$ cat config.mk
export PLATFORM = ihp-sg13g2
export DESIGN_NAME = bus_dump_uart
export DESIGN_NICKNAME = d
export VERILOG_FILES = /design/src/rtl/bus_dump_uart.sv
export SDC_FILE = /design/constraint.sdc
export NUM_CORES = 1
export LEC_CHECK = 0
export ABC_AREA = 0
export BUFFER_PORTS_ARGS = -buffer_cell sg13g2_buf_2
export CAP_MARGIN = 20
export CORE_UTILIZATION = 56
export DETAILED_ROUTE_END_ITERATION = 8
export HOLD_SLACK_MARGIN = 0.1
export PLACE_DENSITY = 0.8
export SYNTH_ARGS = -nofsm -noshare
export SYNTH_HDL_FRONTEND = slang
export SYNTH_SLANG_ARGS = --single-unit
$ cat constraint.sdc
create_clock -name CLOCK_50 -period 2.35 [get_ports CLOCK_50]
set_input_delay 0.3525 -clock CLOCK_50 [delete_from_list [all_inputs] [get_ports CLOCK_50]]
set_output_delay 0.3525 -clock CLOCK_50 [all_outputs]
set_load 0.005 [all_outputs]
$ cat src/rtl/bus_dump_uart.sv
// bus_dump_uart
// Walks an inclusive address range on an external parallel read bus. For each
// address it holds the read strobe low for a programmable settle time, captures
// the data word, then sends that word out an 8N1 UART transmitter with the
// least significant byte first. A dump can be aborted. The abort takes effect
// only at the end of a stop bit, so a UART frame is never cut short.
//
// Ports:
//   CLOCK_50    sole clock, rising edge
//   RESET_N     asynchronous active-low reset
//   start       one-cycle dump request; honoured only when idle
//   abort       level; ends the dump at the next byte boundary
//   start_addr  first address; latched when start is accepted
//   end_addr    last address (inclusive); latched when start is accepted
//   bus_a       external address
//   bus_rd_n    external read strobe, active low
//   bus_d       external read data
//   tx          UART serial output; idles high
//   busy        high while a dump is in progress
//   done        one-cycle pulse after a dump completes without abort
//   word_count  number of words fully transmitted in the current or last dump
module bus_dump_uart #(
  parameter int ADDR_W  = 15,
  parameter int DATA_W  = 8,
  parameter int CLK_DIV = 434,
  parameter int SETTLE  = 4
) (
  input  logic              CLOCK_50,
  input  logic              RESET_N,
  input  logic              start,
  input  logic              abort,
  input  logic [ADDR_W-1:0] start_addr,
  input  logic [ADDR_W-1:0] end_addr,
  output logic [ADDR_W-1:0] bus_a,
  output logic              bus_rd_n,
  input  logic [DATA_W-1:0] bus_d,
  output logic              tx,
  output logic              busy,
  output logic              done,
  output logic [ADDR_W:0]   word_count
);

  localparam int BYTES = DATA_W / 8;
  localparam int IDX_W = (BYTES > 1) ? $clog2(BYTES) : 1;
  localparam int DIV_W = $clog2(CLK_DIV);
  localparam int SET_W = (SETTLE > 1) ? $clog2(SETTLE) : 1;

  typedef enum logic [2:0] {
    ST_IDLE,
    ST_READ,
    ST_SEND,
    ST_NEXT,
    ST_DONE
  } state_t;

  state_t              state_reg;
  logic [ADDR_W-1:0]   end_addr_reg;
  logic [ADDR_W-1:0]   bus_a_reg;
  logic                bus_rd_n_reg;
  logic                tx_reg;
  logic                busy_reg;
  logic                done_reg;
  logic [ADDR_W:0]     word_count_reg;
  logic [DATA_W-1:0]   word_reg;       // low byte is always the byte being sent
  logic [IDX_W-1:0]    idx_reg;        // byte index within the current word
  logic [DIV_W-1:0]    div_cnt_reg;    // cycle within the current bit
  logic [3:0]          bit_pos_reg;    // 0 = start bit, 1..8 = data bits, 9 = stop bit
  logic [SET_W-1:0]    settle_cnt_reg;

  assign bus_a      = bus_a_reg;
  assign bus_rd_n   = bus_rd_n_reg;
  assign tx         = tx_reg;
  assign busy       = busy_reg;
  assign done       = done_reg;
  assign word_count = word_count_reg;

  always_ff @(posedge CLOCK_50 or negedge RESET_N) begin
    if (!RESET_N) begin
      state_reg      <= ST_IDLE;
      end_addr_reg   <= '0;
      bus_a_reg      <= '0;
      bus_rd_n_reg   <= 1'b1;
      tx_reg         <= 1'b1;
      busy_reg       <= 1'b0;
      done_reg       <= 1'b0;
      word_count_reg <= '0;
      word_reg       <= '0;
      idx_reg        <= '0;
      div_cnt_reg    <= '0;
      bit_pos_reg    <= '0;
      settle_cnt_reg <= '0;
    end else begin
      case (state_reg)
        ST_IDLE: begin
          if (start) begin
            end_addr_reg   <= end_addr;
            bus_a_reg      <= start_addr;
            word_count_reg <= '0;
            bus_rd_n_reg   <= 1'b0;
            busy_reg       <= 1'b1;
            settle_cnt_reg <= '0;
            state_reg      <= ST_READ;
          end
        end

        ST_READ: begin
          if (settle_cnt_reg == SET_W'(SETTLE - 1)) begin
            // Capture on the last settle cycle. The start bit goes out in
            // the very next cycle, the same cycle the strobe is released.
            word_reg     <= bus_d;
            bus_rd_n_reg <= 1'b1;
            idx_reg      <= '0;
            div_cnt_reg  <= '0;
            bit_pos_reg  <= '0;
            tx_reg       <= 1'b0;
            state_reg    <= ST_SEND;
          end else begin
            settle_cnt_reg <= settle_cnt_reg + 1'b1;
          end
        end

        ST_SEND: begin
          if (div_cnt_reg != DIV_W'(CLK_DIV - 1)) begin
            div_cnt_reg <= div_cnt_reg + 1'b1;
          end else begin
            div_cnt_reg <= '0;
            if (bit_pos_reg != 4'd9) begin
              bit_pos_reg <= bit_pos_reg + 1'b1;
              // Load the value of the bit that starts next. Position p+1
              // (1..8) carries data bit p. Position 9 is the stop bit.
              if (bit_pos_reg == 4'd8) begin
                tx_reg <= 1'b1;
              end else begin
                tx_reg <= word_reg[bit_pos_reg[2:0]];
              end
            end else if (abort) begin
              busy_reg  <= 1'b0;
              state_reg <= ST_IDLE;
            end else if (idx_reg != IDX_W'(BYTES - 1)) begin
              // Next byte follows immediately with no idle bit between frames.
              idx_reg     <= idx_reg + 1'b1;
              word_reg    <= word_reg >> 8;
              bit_pos_reg <= '0;
              tx_reg      <= 1'b0;
            end else begin
              word_count_reg <= word_count_reg + 1'b1;
              state_reg      <= ST_NEXT;
            end
          end
        end

        ST_NEXT: begin
          if (bus_a_reg == end_addr_reg) begin
            done_reg  <= 1'b1;
            state_reg <= ST_DONE;
          end else begin
            // The address wraps naturally at 2^ADDR_W.
            bus_a_reg      <= bus_a_reg + ADDR_W'(1);
            bus_rd_n_reg   <= 1'b0;
            settle_cnt_reg <= '0;
            state_reg      <= ST_READ;
          end
        end

        ST_DONE: begin
          done_reg  <= 1'b0;
          busy_reg  <= 1'b0;
          state_reg <= ST_IDLE;
        end

        default: begin
          state_reg    <= ST_IDLE;
          busy_reg     <= 1'b0;
          done_reg     <= 1'b0;
          bus_rd_n_reg <= 1'b1;
          tx_reg       <= 1'b1;
        end
      endcase
    end
  end

endmodule

==> summary.md, run 1 <==
| Metric | Value |
|---|---|
| GRT Total Usage | 9.396% |
| Max Cap Viol | 0 |
| DIE AREA | 24,110 sq um |
| RR Startpoint | state_reg[2]$_DFFE_PN0P_ |
| Synth top area cells | dfrbpq_1 (46%), o21ai_1 (6.3%), mux2_1 (4.5%) |
| Finished Cell Area | 9034 sq um |
| I/O Buffers | 76 |
| Cells after Synth | 499 |
| Hold Buf Count CTS | 0 |
| Post-CTS setup repair buffer count | 0 |
| Synth Register Bits | 76 |
| DRC Markers | 0 |
| Core ar. | 14,060 sq um |
| WP data arrival | 1870 ps |
| Leak pwr | 0.3631 uW |
| Area Overhead vs Synth | 11.51% |
| CP max FO | 8 |
| Worst Max-Slew Pin Slew | 453.2 ps |
| Final slew viol count | 0 |
| Hold/Removal Path Class | input pin to flop |
| Drt total wl | 16.42 mm |
| Max-fanout violation count | 1 |
| Synthesized area | 8101 sq um |
| Status | finished, violations left |
| Critical path data required time | 2550 ps |
| Syn_nets | 541 |
| Area after DPL | 8620 sq um |
| RD Place Congestion | 0.4969 |
| CTS tree | done |
| Initial Util | 57.61% |
| Final setup margin | 679.8 ps |
| CTS Buf Count | 17 |
| Drt first pass iters | 5 |
| Nets | 637 |
| Place WS | 719.4 ps |
| Die width | 155.3 microns |
| Number of global-route vias before repair | 3,962 |
| CTS Sinks | 76 |
| Largest net degree at the start of global routing | 17 |
| CP Capture Type | flop |
| Fmax | 598.7 MHz |
| Antenna-violating nets left | 0 |
| Remaining Overflow, GRT | 0 |
| DR vias | 4,039 |
| Final setup skew | 5.258 ps |
| Crit Path Category | flop to flop |
| CTS root buf | buf_4 |
| Min Tclk post-route | 1670 ps |
| First-pass GRT wire length | 26.18 mm |
| Inst Count DP | 576 |
| Largest register FFs | 16 |
| Unique cell type count in the Yosys netlist | 38 |
| H-tree Lvls | 4 |
| Post-synth top area cell | dfrbpq_1 |
| Fillers | 719 |
| Yosys top cell area share | 45.96% |
| Chip Height | 155.3 microns |
| Tapcells | 0 |
| Most common cell after layout, fill and taps aside | buf_2 |
| I/O Pins | 77 |
| Commonest cells after routing, fill and taps aside | buf_2 (78), dfrbpq_1 (76), o21ai_1 (56), nand2_1 (42) |
| Initial drt markers | 299 |
| CP startpoint | state_reg[2]$_DFFE_PN0P_ |
| Bufs on Longest Clock Path | 2 |
| RSZ-0062 raised after global routing | false |
| Pwr/cell area | 528.9 nW/um^2 |
| Ys Warns | 1 |
| Peak VDD IR | 11,550 uV |
| Ys flop type | dfrbpq_1 |
| Fin. Hold Viols | 0 |
| CP Launch Type | flop |
| Sequential area share after synthesis | 45.96% |
| Final Non-Filler Cells | 597 |
| Antenna cells | 0 |
| Worst-path clk slew | 30 ps |
| Failing checks | fanout limit |
| HPWL after DPL | 12.72 mm |
| Setup Viol. Count Final | 0 |
| TNS Setup | 0 ps |
| Wire length per cell | 27.50 microns |
| Hold Crit Start | bus_d[2] |
| Final worst-path cycle share | 71.07% |
| DR vias/cell | 6.765 |
| Fraction of layout cells with a size suffix above 1 | 17.92% |
| Syn_area_per_cell | 16.24 sq um |
| Initial antenna violation count | 0 |
| Clock latency on the worst-skew pair | 340 ps |
| # resized after CTS | 0 |
| Num rows | 31 |
| Max-slew headroom | 81.92% |
-- cell type report --
| cell class | count | area (sq um) | share of cell area [%] |
|---|---|---|---|
| Sequential cell | 76 | 3723 | 41.21 |
| Multi-Input combinational cell | 349 | 3718 | 41.15 |
| Timing Repair Buffer | 116 | 983.4 | 10.89 |
| Clock buffer | 17 | 391.9 | 4.338 |
| Inverter | 35 | 196.0 | 2.169 |
| Clock inverter | 4 | 21.77 | 0.2410 |
-- kinds of logic after synthesis --
kind of cell	count (synthesis)	synth area share, %
AO/OA/AOI/OAI	109	13.14
XOR/XNOR	20	3.584
buffers and inverters	74	8.153
flip-flops	76	45.96
multiplexers	21	4.950
AND/OR/NAND/NOR	199	24.21
-- final timing paths --
check / cells past startpoint / slack, ps / endpoint
setup / recovery: 7 / 680 / bus_a[6]$_DFFE_PN0P_
hold / removal: 3 / 180 / word_reg[2]$_DFFE_PN0P_
setup reg to reg: 7 / 680 / bus_a[6]$_DFFE_PN0P_
hold reg to reg: 2 / 300 / word_reg[2]$_DFFE_PN0P_
max in group asynchronous: 4 / 1420 / end_addr_reg[10]$_DFFE_PN0P_
min in group asynchronous: 1 / 230 / bit_pos_reg[0]$_DFFE_PN0P_
-- critical path, cell delays in order, from the launching register on --
cell and delay (ps):
dfrbpq_1 240, nand3b_1 300, nor4_2 180, nand4_1 270, buf_1 180, buf_1 170
o21ai_1 90, a22oi_1 110
-- per-layer routing --
| metal | track usage [%] | routed length (microns) | vias up |
|---|---|---|---|
| Metal4 | 0.5298 | 838 | 4 |
| Metal5 | 0 | 13 | - |
| Metal2 | 23.97 | 8518 | 1864 |
| Metal1 | - | - | 1995 |
| Metal3 | 14.25 | 7046 | 176 |
-- power breakdown --
part / internal [uW] / switching [uW]
logic: 592 / 719
registers: 2330 / 278
clock network: 518 / 338
total: 3440 / 1340
-- cell usage after synthesis (6+ instances only) --
cell      count
or2_1         6
o21ai_1      56
nand4_1      13
nor4_1        7
mux2_1       20
a22oi_1       8
inv_1        34
nand2_1      42
buf_2        11
xor2_1       17
or3_1         8
and2_1       12
nand2b_1      7
a21oi_1      31
nand3_1      23
dfrbpq_1     76
a21o_1        8
buf_1        15
buf_4         8
nor3_1        8
or4_1        16
nor2_1       30
-- stage by stage --
| stage | total power [uW] | hold slack, ps | util, % |
|---|---|---|---|
| floorplan | 3536 | 276.0 | - |
| global placement | 3858 | 287.8 | 61.30 |
| detailed placement | 3910 | 291.1 | 61.30 |
| CTS | 4775 | 168.9 | 64.25 |
| global route | 5017 | 162.3 | 64.25 |
| finish | 4778 | 177.2 | 64.25 |
No activity file was read; power rests on OpenSTA's default activity.
==> run 2: changes to the inputs <==
clock period = 1.7 ns   (was 2.35 ns; I/O delays follow)
==> run 2 against run 1 <==
Net effect:
- the flow still finishes with violations (fanout limit)
- power up 39%
- utilization up 2.8 points
- largest cell class unchanged
- die area unchanged
- first-iteration DRC count down 0.67%
- critical endpoint is now bus_a[10]$_DFFE_PN0P_
- setup slack worse by 460 ps
- critical path type unchanged
==> summary.md, run 2 (same netlist as run 1, synthesis figures left out) <==
| Metric | Value |
|---|---|
| Die width | 155.3 microns |
| DIE AREA | 24,110 sq um |
| HPWL after DPL | 12.49 mm |
| Largest register FFs | 16 |
| Buffers and inverters on the worst path | 1 |
| Final worst-path cycle share | 86.99% |
| Place WS | 262.9 ps |
| CTS Sinks | 76 |
| Logic pwr share | 27.9% |
| Drt total wl | 16.24 mm |
| Critical path data required time | 1900 ps |
| Hold depth | 2 |
| Core ar. | 14,060 sq um |
| Fraction of layout cells with a size suffix above 1 | 17.52% |
| Initial drt markers | 297 |
| Pwr/cell area | 705.1 nW/um^2 |
| Fin. Hold Viols | 0 |
| Sw frac | 27.63% |
| I/O Buffers | 76 |
| Most common cell after layout, fill and taps aside | buf_2 |
| Antenna-violating nets left | 0 |
| Max-fanout violation count | 1 |
| Cell family with most CP delay | simple AND/OR/NAND/NOR gates |
| Bufs on Longest Clock Path | 2 |
| Drt first pass iters | 4 |
| Peak VDD IR | 14,600 uV |
| Crit-path cells | xor2_1 > nor4_2 > nand4_1 > or2_1 > inv_4 > a221oi_1 |
| Max Cap Viol | 0 |
| Multi-input logic area | 3718 sq um |
| DR vias/cell | 6.516 |
| Remaining Overflow, GRT | 0 |
| Tapcells | 0 |
| R2R setup slack | 220 ps |
| Number of global-route vias before repair | 4,045 |
| Reg power frac | 54.2% |
| TNS Setup | 0 ps |
| CP Capture Type | flop |
| Crit Path Category | flop to flop |
| Nets | 668 |
| Initial Util | 57.61% |
| GRT Total Usage | 9.334% |
| Initial antenna violation count | 0 |
| CP max FO | 8 |
| CTS Buf Count | 17 |
| H-tree Lvls | 4 |
| Commonest cells after routing, fill and taps aside | buf_2 (80), dfrbpq_1 (76), o21ai_1 (56), buf_1 (49), nand2_1 (42) |
| # resized after CTS | 0 |
| Final setup margin | 221.1 ps |
| Status | finished, violations left |
| Worst-path clk slew | 30 ps |
| WP data arrival | 1680 ps |
| Clock network power share | 17.9% |
| DRC Markers | 0 |
| Wire length per cell | 25.86 microns |
| Psw | 1838 uW |
| Antenna cells | 0 |
| Final setup skew | 8.777 ps |
| Max-slew headroom | 85.95% |
| Fmax | 676.2 MHz |
| Final Non-Filler Cells | 628 |
| Max incr delay on CP | 300 ps |
| Finished Cell Area | 9433 sq um |
| Largest net degree at the start of global routing | 17 |
| Num rows | 31 |
| RD Place Congestion | 0.5002 |
| R2R cell count | 6 |
| RR Startpoint | bus_a[4]$_DFFE_PN0P_ |
| CP Depth | 6 |
| P_int | 4813 uW |
| Failing checks | fanout limit |
| Hold/Removal Path Class | input pin to flop |
| Leak pwr | 0.3470 uW |
| Hold Crit Start | end_addr[14] |
| Reg area | 3723 sq um |
| Min Tclk post-route | 1479 ps |
| Worst Max-Slew Pin Slew | 352.4 ps |
| Setup Viol. Count Final | 0 |
| DR vias | 4,092 |
| CP max-delay cell | nand4_1 |
| RSZ-0062 raised after global routing | false |
| Fillers | 700 |
| Clock latency on the worst-skew pair | 340 ps |
| Inst Count DP | 590 |
| First-pass GRT wire length | 26.00 mm |
| Area Overhead vs Synth | 16.44% |
| CP startpoint | bus_a[4]$_DFFE_PN0P_ |
| CTS root buf | buf_4 |
| CP Launch Type | flop |
| Area after DPL | 8742 sq um |
| CTS tree | done |
| Final slew viol count | 0 |
| I/O Pins | 77 |
| Chip Height | 155.3 microns |
| Worst hold margin | 113.6 ps |
[run 2: cell types whose count changed in the layout (fill, tap and decap cells not counted), sizes merged]
cell and change:
dlygate4sd3 +17, buf +14
[run 2: final timing paths]
| path | endpoint |
|---|---|
| worst max-delay path | bus_a[10]$_DFFE_PN0P_ |
| min in group asynchronous | end_addr_reg[13]$_DFFE_PN0P_ |
| worst min-delay path | end_addr_reg[14]$_DFFE_PN0P_ |
| worst max register to register | bus_a[10]$_DFFE_PN0P_ |
| max in group asynchronous | word_reg[1]$_DFFE_PN0P_ |
| worst min register to register | word_reg[2]$_DFFE_PN0P_ |
[run 2: power groups by stage]
stage	Combinational, uW	Sequential [uW]	Clock [uW]
global route	2060	3660	1280
CTS	1830	3600	1210
finish	1860	3600	1190
detailed placement	1800	3620	0
floorplan	1410	3480	0
global placement	1760	3610	0
[run 2: area by class of cell]
cell class,instances,area share (%)
clock buffers,17,4.155
clock inverters,4,0.2308
inverters,35,2.077
multi-input cells,349,39.41
flip-flops and latches,76,39.47
repair buffers,147,14.66
[run 2: per-stage QoR]
| step | util (%) | total power (uW) |
|---|---|---|
| CTS | 66.39 | 6635 |
| global placement | 62.17 | 5362 |
| detailed placement | 62.17 | 5421 |
| floorplan | - | 4887 |
| finish | 67.08 | 6652 |
| global route | 67.08 | 7005 |
[run 2: metal layers]
| layer | vias up | wire (microns) | track usage (%) |
|---|---|---|---|
| Metal5 | - | 0 | 0 |
| Metal4 | 0 | 820 | 0.2460 |
| Metal3 | 147 | 6975 | 14.51 |
| Metal2 | 1877 | 8445 | 23.63 |
| Metal1 | 2068 | - | - |
[run 2: repair_timing]
action | in CTS | in global routing
endpoints found under the hold margin | 11 | 6
setup buffers | 0 | 0
hold buffers | 11 | 6
==> run 3: changes to the inputs <==
ABC_AREA = 1   (was 0)
HOLD_SLACK_MARGIN = 0.05   (was 0.1)
PLACE_DENSITY = 0.82   (was 0.8)
==> run 3 against run 2 <==
Net effect:
- the run still ends with fanout limit unresolved
- cell area is 11% lower
- critical path type unchanged
- highest routed layer unchanged
- critical endpoint is now bus_a[13]$_DFFE_PN0P_
- synthesized area is 12% lower
- clock power hardly changed
==> summary.md, run 3 <==
| Metric | Value |
|---|---|
| Syn_nets | 498 |
| Min Tclk post-route | 1535 ps |
| Buffers and inverters on the worst path | 1 |
| Unique cell type count in the Yosys netlist | 30 |
| Drt total wl | 13.40 mm |
| DIE AREA | 21,780 sq um |
| Antenna-violating nets left | 0 |
| Max-slew headroom | 87.28% |
| CTS Buf Count | 17 |
| R2R cell count | 10 |
| Post-synth top cells | dfrbpq_1 (76), inv_1 (68), nor2_1 (44) |
| Place WS | 163.8 ps |
| Initial drt markers | 246 |
| Crit Path Category | flop to flop |
| Clock network power share | 32.1% |
| DRC Markers | 0 |
| Yosys top cell area share | 52.46% |
| CP Depth | 10 |
| Final setup skew | 2.783 ps |
| Commonest cells after routing, fill and taps aside | buf_2 (79), dfrbpq_1 (76), inv_1 (72), nor2_1 (44), o21ai_1 (42) |
| Hold depth | 3 |
| Core ar. | 12,310 sq um |
| Psw | 545.1 uW |
| CTS tree | done |
| Crit-path cells | nand3_1 > nor3_2 > nand4_1 > buf_2 > nor3_2 > nand4_1 > nand2_2 > nand3_1 > nor2b_2 > nor2b_2 |
| Critical path data required time | 1920 ps |
| Logic pwr share | 3.3% |
| Area Overhead vs Synth | 17.89% |
| Cell family with most CP delay | simple AND/OR/NAND/NOR gates |
| DR vias | 3,486 |
| Most common cell after layout, fill and taps aside | buf_2 |
| Fin. Hold Viols | 0 |
| H-tree Lvls | 4 |
| Final Non-Filler Cells | 578 |
| Max Cap Viol | 0 |
| Fmax | 651.4 MHz |
| Initial antenna violation count | 0 |
| WP data arrival | 1750 ps |
| Metal2 Wirelength | 7.250 mm |
| Cells after Synth | 456 |
| Number of global-route vias before repair | 3,556 |
| Synth Register Bits | 76 |
| Wire length per cell | 23.18 microns |
| Final worst-path cycle share | 90.31% |
| CTS Sinks | 76 |
| Failing checks | fanout limit |
| DR vias/cell | 6.031 |
| CTS root buf | buf_4 |
| P_int | 3145 uW |
| Inst Count DP | 555 |
| Num rows | 29 |
| Die width | 147.6 microns |
| Antenna cells | 0 |
| Peak VDD IR | 13,210 uV |
| Final setup margin | 164.8 ps |
| Reg power frac | 64.7% |
| Pwr/cell area | 441.0 nW/um^2 |
| Status | finished, violations left |
| I/O Buffers | 76 |
| Fraction of layout cells with a size suffix above 1 | 19.90% |
| Synthesized area | 7098 sq um |
| Hold/Removal Path Class | input pin to flop |
| Nets | 618 |
| Fillers | 596 |
| Hold Buf Count CTS | 0 |
| Worst-path clk slew | 30 ps |
| Area after DPL | 7936 sq um |
| Final slew viol count | 0 |
| Bufs on Longest Clock Path | 2 |
| Chip Height | 147.6 microns |
| CP Capture Type | flop |
| Sw frac | 14.77% |
| Tot Pwr | 3690 uW |
| CP max FO | 6 |
| I/O Pins | 77 |
| Synth top area cells | dfrbpq_1 (52%), o21ai_1 (5.4%), inv_1 (5.2%) |
| HPWL after DPL | 10.69 mm |
| Remaining Overflow, GRT | 0 |
| Ys Warns | 1 |
| Initial Util | 57.65% |
| Drt first pass iters | 4 |
| Most common cell in the netlist | dfrbpq_1 |
| CP Launch Type | flop |
| Finished Cell Area | 8368 sq um |
| Metal3 wire length | 5.785 mm |
| Largest net degree at the start of global routing | 17 |
| Worst Max-Slew Pin Slew | 319.1 ps |
| GRT Total Usage | 8.598% |
| RD Place Congestion | 0.5254 |
| TNS Setup | 0 ps |
| Syn_area_per_cell | 15.57 sq um |
| Tapcells | 0 |
| Max incr delay on CP | 280 ps |
| RSZ-0062 raised after global routing | false |
| Leak pwr | 0.2949 uW |
| First-pass GRT wire length | 21.56 mm |
| Largest register FFs | 16 |
| Clock latency on the worst-skew pair | 330 ps |
| CP max-delay cell | dfrbpq_1 |
| Post-synth top area cell | dfrbpq_1 |
| Ys flop type | dfrbpq_1 |
| Setup Viol. Count Final | 0 |
| Sequential area share after synthesis | 52.46% |
| Max-fanout violation count | 1 |
| Metal4 WL | 363 microns |
[run 3: power by group through the flow]
stage	Sequential [uW]	Clock, uW	Combinational, uW
detailed placement	2410	0	121
finish	2390	1180	120
CTS	2390	1200	121
global route	2390	1270	133
global placement	2410	0	118
floorplan	2410	0	38.5
[run 3: repair_timing]
| item | 4_1_cts | 5_1_grt |
|---|---|---|
| hold endpoints to repair | 0 | 0 |
| gates resized for setup | 0 | 1 |
| setup buffers | 0 | 2 |
| endpoints found under the setup margin | 0 | 2 |
[run 3: final cells by class]
cell class                      instances  area, sq um  share of cell area [%]
Sequential cell                        76         3723                   44.49
Multi-Input combinational cell        296         2869                   34.28
Timing Repair Buffer                  114        970.7                   11.60
Clock buffer                           17        391.9                   4.683
Inverter                               71        391.9                   4.683
Clock inverter                          4        21.77                  0.2602
[run 3: kinds of logic (layout without fill, tap and decap cells)]
kind of cell / after synthesis / in the layout / share of synthesized area [%]
multiplexers: 12 / 12 / 3.068
AO/OA/AOI/OAI: 87 / 87 / 11.88
AND/OR/NAND/NOR: 183 / 183 / 22.60
flip-flops: 76 / 76 / 52.46
XOR/XNOR: 14 / 14 / 2.863
buffers and inverters: 84 / 206 / 7.132
[run 3: path summary, 6_finish.rpt]
check	from	to	slack, ps
worst min-delay path	end_addr[13]	end_addr_reg[13]$_DFFE_PN0P_	90
worst max-delay path	bus_a[0]$_DFFE_PN0P_	bus_a[13]$_DFFE_PN0P_	160
max in group asynchronous	RESET_N	bus_a[6]$_DFFE_PN0P_	1000
worst min register to register	word_reg[1]$_DFFE_PN0P_	word_reg[1]$_DFFE_PN0P_	300
worst max register to register	bus_a[0]$_DFFE_PN0P_	bus_a[13]$_DFFE_PN0P_	160
min in group asynchronous	RESET_N	word_count[0]$_DFFE_PN0P_	170
[run 3: worst reg2reg max path, stage delays in order (launching register included)]
cell	delay [ps]
dfrbpq_1	280
nand3_1	190
nor3_2	140
nand4_1	140
buf_2	130
nor3_2	130
nand4_1	140
nand2_2	60
nand3_1	120
nor2b_2	70
nor2b_2	30
[run 3: per-layer routing]
metal / share of wire, % / track usage (%) / vias to the layer above
Metal1: - / - / 1811
Metal4: 2.7 / 0.08457 / 0
Metal2: 54 / 22.03 / 1593
Metal3: 43 / 13.30 / 82
Metal5: 0 / 0 / -
[run 3: metrics by stage]
step | utilization (%) | hold slack (ps)
2_1_floorplan | - | 264.4
3_5_place_dp | 64.46 | 287.4
5_1_grt | 67.96 | 68.91
3_3_place_gp | 64.46 | 283.3
4_1_cts | 67.82 | 82.59
6_report | 67.96 | 90.80
